<file path="config.mk">
export PLATFORM = asap7
export DESIGN_NAME = led_pattern_engine
export DESIGN_NICKNAME = d
export VERILOG_FILES = /design/src/rtl/led_pattern_pkg.sv /design/src/rtl/led_tick_gen.sv /design/src/rtl/led_pattern_engine.sv
export SDC_FILE = /design/constraint.sdc
export NUM_CORES = 1
export LEC_CHECK = 0
export ABC_AREA = 0
export BUFFER_PORTS_ARGS = -buffer_cell BUFx3_ASAP7_75t_R
export CORE_MARGIN = 1
export CORE_UTILIZATION = 40
export CORNER = BC
export DETAILED_ROUTE_END_ITERATION = 10
export SYNTH_ARGS = -nofsm -noshare
export SYNTH_HDL_FRONTEND = slang
export SYNTH_SLANG_ARGS = --single-unit
</file>
<file path="constraint.sdc">
# times in ps, capacitances in fF
create_clock -name clki -period 713 [get_ports clki]
set_clock_uncertainty 10 [all_clocks]
set_input_delay 0 -clock clki [delete_from_list [all_inputs] [get_ports clki]]
set_output_delay 0 -clock clki [all_outputs]
set_load 1 [all_outputs]
</file>
<file path="src/rtl/led_pattern_pkg.sv">
// Shared encodings and default step dividers for the LED pattern engine.
// The optional pause input is enabled with the LED_PATTERN_PAUSE_EN macro.
package led_pattern_pkg;

  typedef enum logic [1:0] {
    MODE_CHASE2 = 2'd0,
    MODE_FILL   = 2'd1,
    MODE_BOUNCE = 2'd2,
    MODE_BLINK  = 2'd3
  } mode_e;

  localparam int DIV_FAST_DEF = 50_000_000;
  localparam int DIV_SLOW_DEF = 100_000_000;

endpackage

</file>
<file path="src/rtl/led_tick_gen.sv">
// Step prescaler: counts 0..DIV-1 and emits a one-cycle tick on the last count.
// Clear restarts the count; hold freezes it without producing ticks.
module led_tick_gen #(
  parameter int DIV_FAST = 2,
  parameter int DIV_SLOW = 4
) (
  input  logic i_clk,
  input  logic i_rst,
  input  logic i_fast,
  input  logic i_clr,
  input  logic i_hold,
  output logic o_tick
);

  localparam int DMAX = (DIV_FAST > DIV_SLOW) ? DIV_FAST : DIV_SLOW;
  localparam int CW   = $clog2(DMAX);
  localparam logic [CW-1:0] C_ONE = 1;

  logic [CW-1:0] r_cnt;
  logic [CW-1:0] w_last;
  logic          w_at_last;

  assign w_last    = i_fast ? CW'(DIV_FAST - 1) : CW'(DIV_SLOW - 1);
  assign w_at_last = (r_cnt == w_last);
  // A clear wins over a coincident tick so the dropped step is never counted.
  assign o_tick    = w_at_last && !i_clr && !i_hold;

  always_ff @(posedge i_clk) begin
    if (i_rst || i_clr)
      r_cnt <= '0;
    else if (!i_hold)
      r_cnt <= w_at_last ? '0 : r_cnt + C_ONE;
  end

endmodule

</file>
<file path="src/rtl/led_pattern_engine.sv">
// LED pattern generator: chase, fill/empty, bounce and blink driven by a step tick.
// Define LED_PATTERN_PAUSE_EN to add a pause input that freezes stepping and the LEDs.
module led_pattern_engine
  import led_pattern_pkg::*;
#(
  parameter int N_LED    = 8,
  parameter int DIV_FAST = DIV_FAST_DEF,
  parameter int DIV_SLOW = DIV_SLOW_DEF
) (
  input  logic             clki,
  input  logic             rs,
  input  logic [1:0]       mode,
  input  logic             speed,
`ifdef LED_PATTERN_PAUSE_EN
  input  logic             pause,
`endif
  output logic [N_LED-1:0] led
);

  localparam int SW = $clog2(2 * N_LED);
  localparam logic [N_LED-1:0] L_ONE  = 1;
  localparam logic [N_LED-1:0] L_PAIR = 3;
  localparam logic [SW-1:0]    S_ONE  = 1;

  mode_e             r_mode;
  logic              r_speed;
  logic [SW-1:0]     r_s;
  logic [N_LED-1:0]  r_led;
  logic [SW-1:0]     w_last;
  logic [SW-1:0]     w_pos;
  logic [N_LED-1:0]  w_led;
  logic              w_pause, w_mode_chg, w_spd_chg, w_clr, w_tick;

`ifdef LED_PATTERN_PAUSE_EN
  assign w_pause = pause;
`else
  assign w_pause = 1'b0;
`endif

  // While paused the registered mode/speed freeze too, so a change made
  // during the pause is still seen as a change once stepping resumes.
  assign w_mode_chg = (mode_e'(mode) != r_mode);
  assign w_spd_chg  = (speed != r_speed);
  assign w_clr      = !w_pause && (w_mode_chg || w_spd_chg);

  led_tick_gen #(
    .DIV_FAST(DIV_FAST),
    .DIV_SLOW(DIV_SLOW)
  ) u_tick (
    .i_clk (clki),
    .i_rst (rs),
    .i_fast(speed),
    .i_clr (w_clr),
    .i_hold(w_pause),
    .o_tick(w_tick)
  );

  always_comb begin
    case (r_mode)
      MODE_CHASE2: w_last = SW'(N_LED - 2);
      MODE_FILL:   w_last = SW'(2 * N_LED - 1);
      MODE_BOUNCE: w_last = SW'(2 * N_LED - 3);
      default:     w_last = S_ONE;
    endcase
  end

  // Fill uses (1<<k)-1 in N_LED bits; k = N_LED shifts to zero and wraps to all-ones.
  always_comb begin
    w_pos = '0;
    w_led = '0;
    case (r_mode)
      MODE_CHASE2: w_led = L_PAIR << r_s;
      MODE_FILL: begin
        w_pos = (r_s <= SW'(N_LED)) ? r_s : SW'(2 * N_LED - int'(r_s));
        w_led = (L_ONE << w_pos) - L_ONE;
      end
      MODE_BOUNCE: begin
        w_pos = (r_s < SW'(N_LED)) ? r_s : SW'(2 * N_LED - 2 - int'(r_s));
        w_led = L_ONE << w_pos;
      end
      default: w_led = {N_LED{r_s[0]}};
    endcase
  end

  always_ff @(posedge clki) begin
    if (rs) begin
      r_mode  <= mode_e'(mode);
      r_speed <= speed;
      r_s     <= '0;
      r_led   <= '0;
    end else if (!w_pause) begin
      r_mode  <= mode_e'(mode);
      r_speed <= speed;
      r_led   <= w_led;
      if (w_mode_chg)
        r_s <= '0;
      else if (w_tick)
        r_s <= (r_s == w_last) ? '0 : r_s + S_ONE;
    end
  end

  assign led = r_led;

endmodule
</file>
==> flow_summary.yaml, run 1 <==
status:
  status: "completed"
route:
  dr_wl_m4_um: 34
  viasPerCell: 6.54
  wl_um: 564
  dr.pass1.iters: 3
  ant_nets: 0
  drt-initial-drc-count: 61
  wl_m2_um: 257
  num_vias: 2353
  wl_m3_um: 263
  drc: 0
  wl_per_cell_um: 1.57
setup_path:
  end_kind: "register"
  crit_required_ps: 738
  crit_fanout: 8
  startpoint_type: "register"
  critPathKind: "register to register"
  arrival_ps: 304
clocking:
  cts_tree: "done"
  clk_path_buf_depth: 2
  cts_resized: 0
  cts.sinks: 42
  ctsRootBufferMaster: "BUFx2"
  cts.reportedPaths.clkPinSlew_ps: 33
  numCtsBuffers: 5
  clock_latency_ps: 42
  cts-htree-levels: 2
sta:
  fin_setup_tns_ps: 0
  hold_violations: 0
  worst_pin_slew_ps: 104
  finalCritPeriodShare: 0.392
  drv_slew: 0
  rsz0062_at_grt: "no"
  period_minus_slack_ps: 279
  setup-violations-final: 0
  worst_slack_ps: 434
  clock.fmax_mhz: 3580
  relSlewSlack: 0.674
place:
  placedInstanceArea_um2: 35.5
  dp_hpwl_um: 376
  placedCellCount: 331
  place_ws_ps: 434
  io_buffers: 12
  place.gp.congestion: 0.524
die:
  initial_core_util: 0.415
  die_y_um: 11.2
  design.die.area_um2: 125
  num_io_pins: 13
  die_w_um: 11.2
  rows: 33
  core_area_um2: 81.3
yosys:
  ys_types: 33
  synth_cells: 268
  syn-num-nets: 273
  ys_seq_area_frac: 0.363
  ys_warn_count: 1
  ys_seq_elements: 42
  avgSynthCellArea_um2: 0.126
  synth_area_um2: 33.7
pwr:
  p_leak_uw: 0.0245
  sequentialPowerShare: 0.611
  power.internal_uw: 108
  p_comb_frac: 0.075
  totalPowerFinal_uw: 148
  switchingPower_uw: 40.0
  power_density_nw_per_um2: 3920
  peakVddDrop_v: 0.00113
  clkPwrFrac: 0.314
  switching_share: 0.271
global_routing:
  grt_max_degree: 26
  grt_pass1_vias: 2153
  grt_pass1_wl_um: 957
  track_usage: 0.0579
  overflow: 0
finish:
  fillers: 411
  mostFrequentLayoutCell: "DFFHQNx1"
  fin_nets: 298
  fin_cells: 360
  fin_area_um2: 37.7
  diodes: 0
  area_growth_pct: 11.7
  layout-drive-gt1-share: 0.367
  layout_common_cells: "42 x DFFHQNx1, 33 x AND3x1, 26 x BUFx2"
flow_run:
  max-cap-violations: 0
hold_path:
  hold_path_class: "primary input to register"
-- metrics by stage --
| step | hold WS [ps] | utilization |
|---|---|---|
| global route | 4.77 | 0.464 |
| detailed placement | -7.95 | 0.437 |
| finish | 4.39 | 0.464 |
| global placement | -7.93 | 0.437 |
| CTS | 3.46 | 0.464 |
| floorplan | -19.2 | - |
-- per-layer routing --
metal	GRT usage	share of wire
M7	0	0
M6	0	0
M5	0.0145	0.014
M4	0.0169	0.060
M3	0.111	0.47
M2	0.139	0.46
-- final timing paths --
| kind | cells after the start | start | slack, ps | endpoint |
|---|---|---|---|---|
| setup / recovery | 6 | u_tick.r_cnt[0]$_SDFF_PP0_ | 434 | u_tick.r_cnt[26]$_SDFF_PP0_ |
| hold / removal | 6 | mode[0] | 4 | r_mode[0]$_DFF_P_ |
| setup reg to reg | 6 | u_tick.r_cnt[0]$_SDFF_PP0_ | 434 | u_tick.r_cnt[26]$_SDFF_PP0_ |
| hold reg to reg | 2 | u_tick.r_cnt[6]$_SDFF_PP0_ | 36 | u_tick.r_cnt[6]$_SDFF_PP0_ |
-- cells in the mapped netlist (all sizes together) --
cell | number | share of area
OA22 | 1 | 0.0043
XOR2 | 8 | 0.038
AO22 | 3 | 0.012
BUF | 15 | 0.035
NAND3 | 1 | 0.0048
AND2 | 20 | 0.055
AND3 | 33 | 0.086
OR2 | 8 | 0.023
INV | 24 | 0.031
OA21 | 10 | 0.030
NOR3 | 1 | 0.0048
DFFHQN | 42 | 0.36
OA222 | 2 | 0.010
OR3 | 16 | 0.047
OA211 | 8 | 0.028
AOI22 | 1 | 0.0043
AO33 | 1 | 0.0043
OR4 | 10 | 0.031
AO21 | 9 | 0.023
NOR2 | 8 | 0.021
OR5 | 2 | 0.0073
AO32 | 4 | 0.014
OAI21 | 8 | 0.028
AND4 | 6 | 0.018
NAND2 | 21 | 0.054
XNOR2 | 2 | 0.0095
AOI21 | 4 | 0.014
-- timing repair --
action | in CTS | in global routing
endpoints found under the hold margin | 14 | 0
setup buffers | 0 | 0
hold buffers | 21 | 0
-- power groups by stage --
| stage | Combinational, uW | Sequential [uW] | Clock [uW] |
|---|---|---|---|
| 2_1_floorplan | 7.76 | 92.6 | 0 |
| 3_3_place_gp | 8.59 | 93.7 | 0 |
| 3_5_place_dp | 8.58 | 93.7 | 0 |
| 4_1_cts | 11.1 | 90.2 | 46.8 |
| 5_1_grt | 11.6 | 90.3 | 48.7 |
| 6_report | 11.1 | 90.2 | 46.3 |
-- cell type report --
type / count / area [um^2] / area share
clock buffers: 5 / 0.365 / 0.00967
multi-input cells: 187 / 19.3 / 0.511
clock inverters: 3 / 0.248 / 0.00658
flip-flops and latches: 42 / 12.2 / 0.325
well taps: 66 / 1.92 / 0.0511
inverters: 24 / 1.05 / 0.0279
repair buffers: 33 / 2.58 / 0.0685
-- flip-flops by register name (all words and copies together) (netlist names) --
name and count:
led 8, r_speed 1, r_mode 2, r_s 4
u_tick.r_cnt 27
-- critical path, cell delays in order (launching register included) --
cell and delay [ps]:
DFFHQNx1 52, OR5x2 50, OR4x2 42, OR3x1 40, OR4x1 35, XOR2x2 27
AND2x4 13
-- cells by family (layout without fill, tap and decap cells) --
| group | after synthesis | count (layout) | synth area share |
|---|---|---|---|
| buffers and inverters | 39 | 65 | 0.0657 |
| AOI/OAI and AO/OA | 51 | 51 | 0.172 |
| DFF | 42 | 42 | 0.363 |
| and+or+nand+nor | 126 | 126 | 0.352 |
| xor gates and xnor gates | 10 | 10 | 0.0475 |
Power figures use the tool's default switching activity.
==> run 2: changes to the inputs <==
Settings changed: ABC_AREA 0 to 1.
Clock period 713 ps to 263 ps, I/O delays scaled along.
==> flow_summary.yaml, run 2 <==
status:
  status: "completed"
sta:
  worst_slack_ps: 32.4
  setup-violations-final: 0
  hold_violations: 0
  worst_pin_slew_ps: 74.6
  relSlewSlack: 0.767
  rsz0062_at_grt: "no"
  clock.fmax_mhz: 4340
  fin_setup_tns_ps: 0
  finalCritPeriodShare: 0.877
  drv_slew: 0
  period_minus_slack_ps: 231
finish:
  regMostFlops: "u_tick.r_cnt"
  diodes: 0
  fillers: 521
  mostFrequentLayoutCell: "INVx1"
  layout_common_cells: "52 x INVx1, 47 x NOR2x1, 47 x NAND2x1"
  fin_nets: 368
  area_growth_pct: 11.8
  layout-drive-gt1-share: 0.255
  largest_reg_flops: 27
hold_path:
  min_path_cells: 5
  hold_path_class: "primary input to register"
  whs_endpoint: "led[0]$_SDFF_PP0_"
  holdCritStartpoint: "rs"
place:
  place.gp.congestion: 0.538
  place_ws_ps: 39.4
  io_buffers: 12
  dp_hpwl_um: 464
pwr:
  peakVddDrop_v: 0.00342
  p_leak_uw: 0.0274
  power_density_nw_per_um2: 9940
yosys:
  yosysMostFrequentCell: "INVx1"
  ys_types: 30
  synth_area_leaders: "DFFHQNx1 31%, NAND2x1 10%, NOR2x1 10%"
  syn-num-nets: 339
  avgSynthCellArea_um2: 0.119
  async_reset_ff_frac: 0
  ys_seq_area_frac: 0.308
  ys_seq_elements: 42
  synth_commonest_cells: "52 x INVx1, 47 x NAND2x1, 47 x NOR2x1"
  ys_warn_count: 1
  synth_area_um2: 39.8
  synth.largest_area_cell: "DFFHQNx1"
  synth_cells: 334
  synth_top_area_frac: 0.308
  synth_flop_cell: "DFFHQNx1"
clocking:
  ctsRootBufferMaster: "BUFx2"
  cts-htree-levels: 2
  clock_latency_ps: 41
  cts.sinks: 42
  cts_tree: "done"
  numCtsBuffers: 5
  post-cts-setup-buffers: 0
  cts.reportedPaths.clkPinSlew_ps: 29
  clk_path_buf_depth: 2
route:
  num_vias: 2470
  wl_m2_um: 285
  dr.pass1.iters: 2
  ant_nets: 0
  wl_um: 600
  wl_per_cell_um: 1.38
  drc: 0
  dr_wl_m4_um: 27
  viasPerCell: 5.67
  wl_m3_um: 280
  drt-initial-drc-count: 48
setup_path:
  slowest_stage: "DFFHQNx1"
  crit_required_ps: 284
  startpoint_type: "register"
  ff2ff_setup_slack_ps: 32
  arrival_ps: 252
  critPathKind: "register to register"
  path_cells: "NOR2x2 -> NAND3x2 -> INVx2 -> NAND2x1 -> NOR2x1 -> AOI21x1 -> BUFx3 -> INVx5 -> AOI21x1"
  regToRegEndpoint: "u_tick.r_cnt[18]$_SDFF_PP0_"
  reg2reg_from: "u_tick.r_cnt[0]$_SDFF_PP0_"
  reg2reg_depth: 9
  cp_common_cell: "AOI21x1"
  end_kind: "register"
  max_stage_delay_ps: 52
  critPathTopFamily: "simple AND/OR/NAND/NOR gates"
  critPathBufInv: 3
  crit_fanout: 20
die:
  die_y_um: 12.0
  rows: 36
  design.die.area_um2: 143
  num_io_pins: 13
  die_w_um: 12.0
  core_area_um2: 96.6
  initial_core_util: 0.412
global_routing:
  overflow: 0
  track_usage: 0.0542
  grt_pass1_vias: 2433
  grt_max_degree: 21
  grt_pass1_wl_um: 1060
flow_run:
  max-cap-violations: 0
run 2: changes by cell type in the layout (fill, tap and decap cells not counted), sizes merged, moves of 8 or more:
cell   delta
NOR2     +44
INV      +28
NAND2    +28
AOI21    +21
OR3      -16
AND3     -13
NAND3     +8
OA21      -8
run 2: final cells by class:
class | count | area, um^2 | share of cell area
Clock inverter | 1 | 0.0729 | 0.00164
Inverter | 54 | 2.43 | 0.0547
Sequential cell | 42 | 12.2 | 0.275
Multi-Input combinational cell | 227 | 24.2 | 0.543
Timing Repair Buffer | 33 | 2.61 | 0.0587
Tap cell | 72 | 2.10 | 0.0472
Clock buffer | 7 | 0.875 | 0.0197
run 2: routing by layer:
metal | global-route usage | share of wire
M2 | 0.134 | 0.48
M3 | 0.104 | 0.47
M4 | 0.0139 | 0.045
M5 | 0.0110 | 0.012
M6 | 0 | 0
M7 | 0 | 0
run 2: power by group:
group | switching, uW | internal, uW
Sequential | 2.26 | 240
Clock | 83.2 | 83.4
Combinational | 17.1 | 16.0
Total | 103 | 340
run 2: logic make-up after synthesis:
group	after synthesis	synth area share
buffers and inverters	65	0.0850
AOI/OAI and AO/OA	50	0.147
and+or+nand+nor	163	0.404
xor gates and xnor gates	14	0.0564
DFF	42	0.308
run 2: worst max path at each step:
stage                                from                     endpoint  slack (ps)  depth (start not counted)
6_report       u_tick.r_cnt[0]$_SDFF_PP0_  u_tick.r_cnt[18]$_SDFF_PP0_          32                          9
5_1_grt        u_tick.r_cnt[0]$_SDFF_PP0_  u_tick.r_cnt[19]$_SDFF_PP0_          24                          9
4_1_cts        u_tick.r_cnt[0]$_SDFF_PP0_  u_tick.r_cnt[19]$_SDFF_PP0_          37                          9
3_5_place_dp   u_tick.r_cnt[0]$_SDFF_PP0_  u_tick.r_cnt[18]$_SDFF_PP0_          39                          9
3_3_place_gp   u_tick.r_cnt[0]$_SDFF_PP0_  u_tick.r_cnt[18]$_SDFF_PP0_          41                          9
2_1_floorplan  u_tick.r_cnt[2]$_SDFF_PP0_  u_tick.r_cnt[26]$_SDFF_PP0_          60                          8
run 2: timing repair:
item / CTS / global route
hold buffers: 19 / 0
hold endpoints to repair: 15 / 0
resized for setup: 0 / 0
run 2: worst min-delay path: cells and delay by family:
kind / cells / cell delay [ps]
compound gates: 1 / 8
buf+inv: 4 / 57
run 2: stage by stage:
stage | utilization | hold slack [ps] | cell area, um^2 | power [uW] | instances
after CTS | 0.461 | 2.59 | 44.5 | 444 | 436
after global placement | 0.437 | -7.75 | 42.2 | 279 | 409
final | 0.461 | 3.24 | 44.5 | 442 | 436
after global routing | 0.461 | 3.59 | 44.5 | 453 | 436
after floorplan | - | -19.2 | 39.8 | 276 | 334
after detailed placement | 0.437 | -7.69 | 42.2 | 279 | 409
==> run 3: changes to the inputs <==
Settings changed: ABC_AREA 1 to not set.
==> flow_summary.yaml, run 3 (synthesis gave the netlist of run 1 again) <==
sta:
  rsz0062_at_grt: "no"
  relSlewSlack: 0.754
  setup-violations-final: 0
  fin_hold_ws_ps: 1.71
  drv_slew: 0
  hold_violations: 0
  period_minus_slack_ps: 251
  finalCritPeriodShare: 0.954
  worst_pin_slew_ps: 78.6
  clock.fmax_mhz: 3990
setup_path:
  reg2reg_depth: 6
  arrival_ps: 274
  regToRegEndpoint: "u_tick.r_cnt[26]$_SDFF_PP0_"
  startpoint_type: "register"
  crit_required_ps: 286
  cp-startpoint: "u_tick.r_cnt[3]$_SDFF_PP0_"
  crit_fanout: 6
  ff2ff_setup_slack_ps: 12
  end_kind: "register"
  endpoint: "u_tick.r_cnt[26]$_SDFF_PP0_"
  reg2reg_from: "u_tick.r_cnt[3]$_SDFF_PP0_"
  critPathKind: "register to register"
route:
  wl_m2_um: 252
  ant_nets: 0
  wl_um: 554
  dr_wl_m4_um: 34
  drt-initial-drc-count: 105
  wl_m3_um: 260
  wl_per_cell_um: 1.49
  drc: 0
  viasPerCell: 6.32
  dr.pass1.iters: 3
  num_vias: 2359
global_routing:
  grt_pass1_vias: 2158
  track_usage: 0.0573
  grt_pass1_wl_um: 950
  grt_max_degree: 26
  overflow: 0
finish:
  fin_area_um2: 39.2
  largest_reg_flops: 27
  fillers: 425
  seq_area_um2: 12.2
  layout-drive-gt1-share: 0.394
  area_growth_pct: 16.1
  mostFrequentLayoutCell: "DFFHQNx1"
  regMostFlops: "u_tick.r_cnt"
  diodes: 0
  layout_common_cells: "42 x DFFHQNx1, 33 x AND3x1, 26 x BUFx2, 26 x BUFx3, 24 x INVx1"
  fin_nets: 311
  multi_input_area_um2: 19.3
pwr:
  peakVddDrop_v: 0.00232
  p_leak_uw: 0.0267
  power_density_nw_per_um2: 11300
clocking:
  cts-htree-levels: 2
  cts.reportedPaths.clkPinSlew_ps: 30
  cts_tree: "done"
  ctsRootBufferMaster: "BUFx2"
  clk_path_buf_depth: 2
  cts_resized: 0
  clock_latency_ps: 41
  cts.sinks: 42
  numCtsBuffers: 5
status:
  status: "completed"
place:
  place.gp.congestion: 0.556
  placedInstanceArea_um2: 36.8
  io_buffers: 12
  dp_hpwl_um: 384
die:
  die_y_um: 11.2
  die_w_um: 11.2
  initial_core_util: 0.415
  core_area_um2: 81.3
  design.die.area_um2: 125
  num_io_pins: 13
  rows: 33
flow_run:
  max-cap-violations: 0
hold_path:
  hold_path_class: "primary input to register"
[run 3: cell types whose count changed in the layout (fill, tap and decap cells not counted), sizes merged, moves of 8 or more]
| cell | delta |
|---|---|
| NAND3 | -8 |
| AOI21 | -21 |
| INV | -30 |
| AND3 | +13 |
| OR3 | +16 |
| OA21 | +8 |
| BUF | +13 |
| NOR2 | -44 |
| NAND2 | -28 |
[run 3: per-layer routing]
metal,track usage,vias to the layer above,share of wire
M1,-,1010,-
M6,0,0,0
M4,0.0149,7,0.061
M3,0.103,86,0.47
M7,0,-,0
M2,0.146,1256,0.45
M5,0.0165,0,0.011
[run 3: report_power, final]
part / switching [uW] / total [uW] / internal [uW]
registers: 0.994 / 242 / 241
logic: 16.0 / 33.8 / 17.8
clock network: 83.8 / 167 / 83.4
total: 101 / 443 / 342
[run 3: stage by stage]
step	total power, uW	worst slack (ps)	cells	TNS (ps)	util
final	443	12.1	373	0	0.482
after global routing	454	3.70	373	0	0.482
after CTS	446	11.3	373	0	0.482
after detailed placement	279	12.1	345	0	0.452
after global placement	279	13.0	345	0	0.452
after floorplan	272	-1.33	268	-1.33	-
[run 3: final cells by class]
| class | instances | area share |
|---|---|---|
| clock buffer | 7 | 0.0223 |
| clock inverter | 1 | 0.00186 |
| inverter | 24 | 0.0268 |
| multi-input combinational | 187 | 0.492 |
| sequential | 42 | 0.313 |
| tap | 66 | 0.0491 |
| timing repair buffer | 46 | 0.0953 |
[run 3: what timing repair did]
| item | 4_1_cts | 5_1_grt |
|---|---|---|
| setup endpoints to repair | 0 | 0 |
| hold buffers | 20 | 0 |
| setup buffers | 0 | 0 |
| hold endpoints to repair | 14 | 0 |
[run 3: how the worst min path moves through the flow]
stage | start | end | slack [ps] | cells past startpoint
finish | rs | led[0]$_SDFF_PP0_ | 2 | 6
CTS | rs | led[0]$_SDFF_PP0_ | 0.8 | 6
floorplan | mode[0] | r_mode[0]$_DFF_P_ | -19 | 0
global route | rs | led[0]$_SDFF_PP0_ | 0.3 | 6
global placement | mode[1] | r_mode[1]$_DFF_P_ | -8 | 1
detailed placement | mode[1] | r_mode[1]$_DFF_P_ | -8 | 1
[run 3: critical path, cell delays in order (launching register included)]
cell and delay, ps:
DFFHQNx1 46, OR5x2 44, OR4x2 36, OR3x1 33, OR4x1 33, XOR2x2 27
AND2x4 13
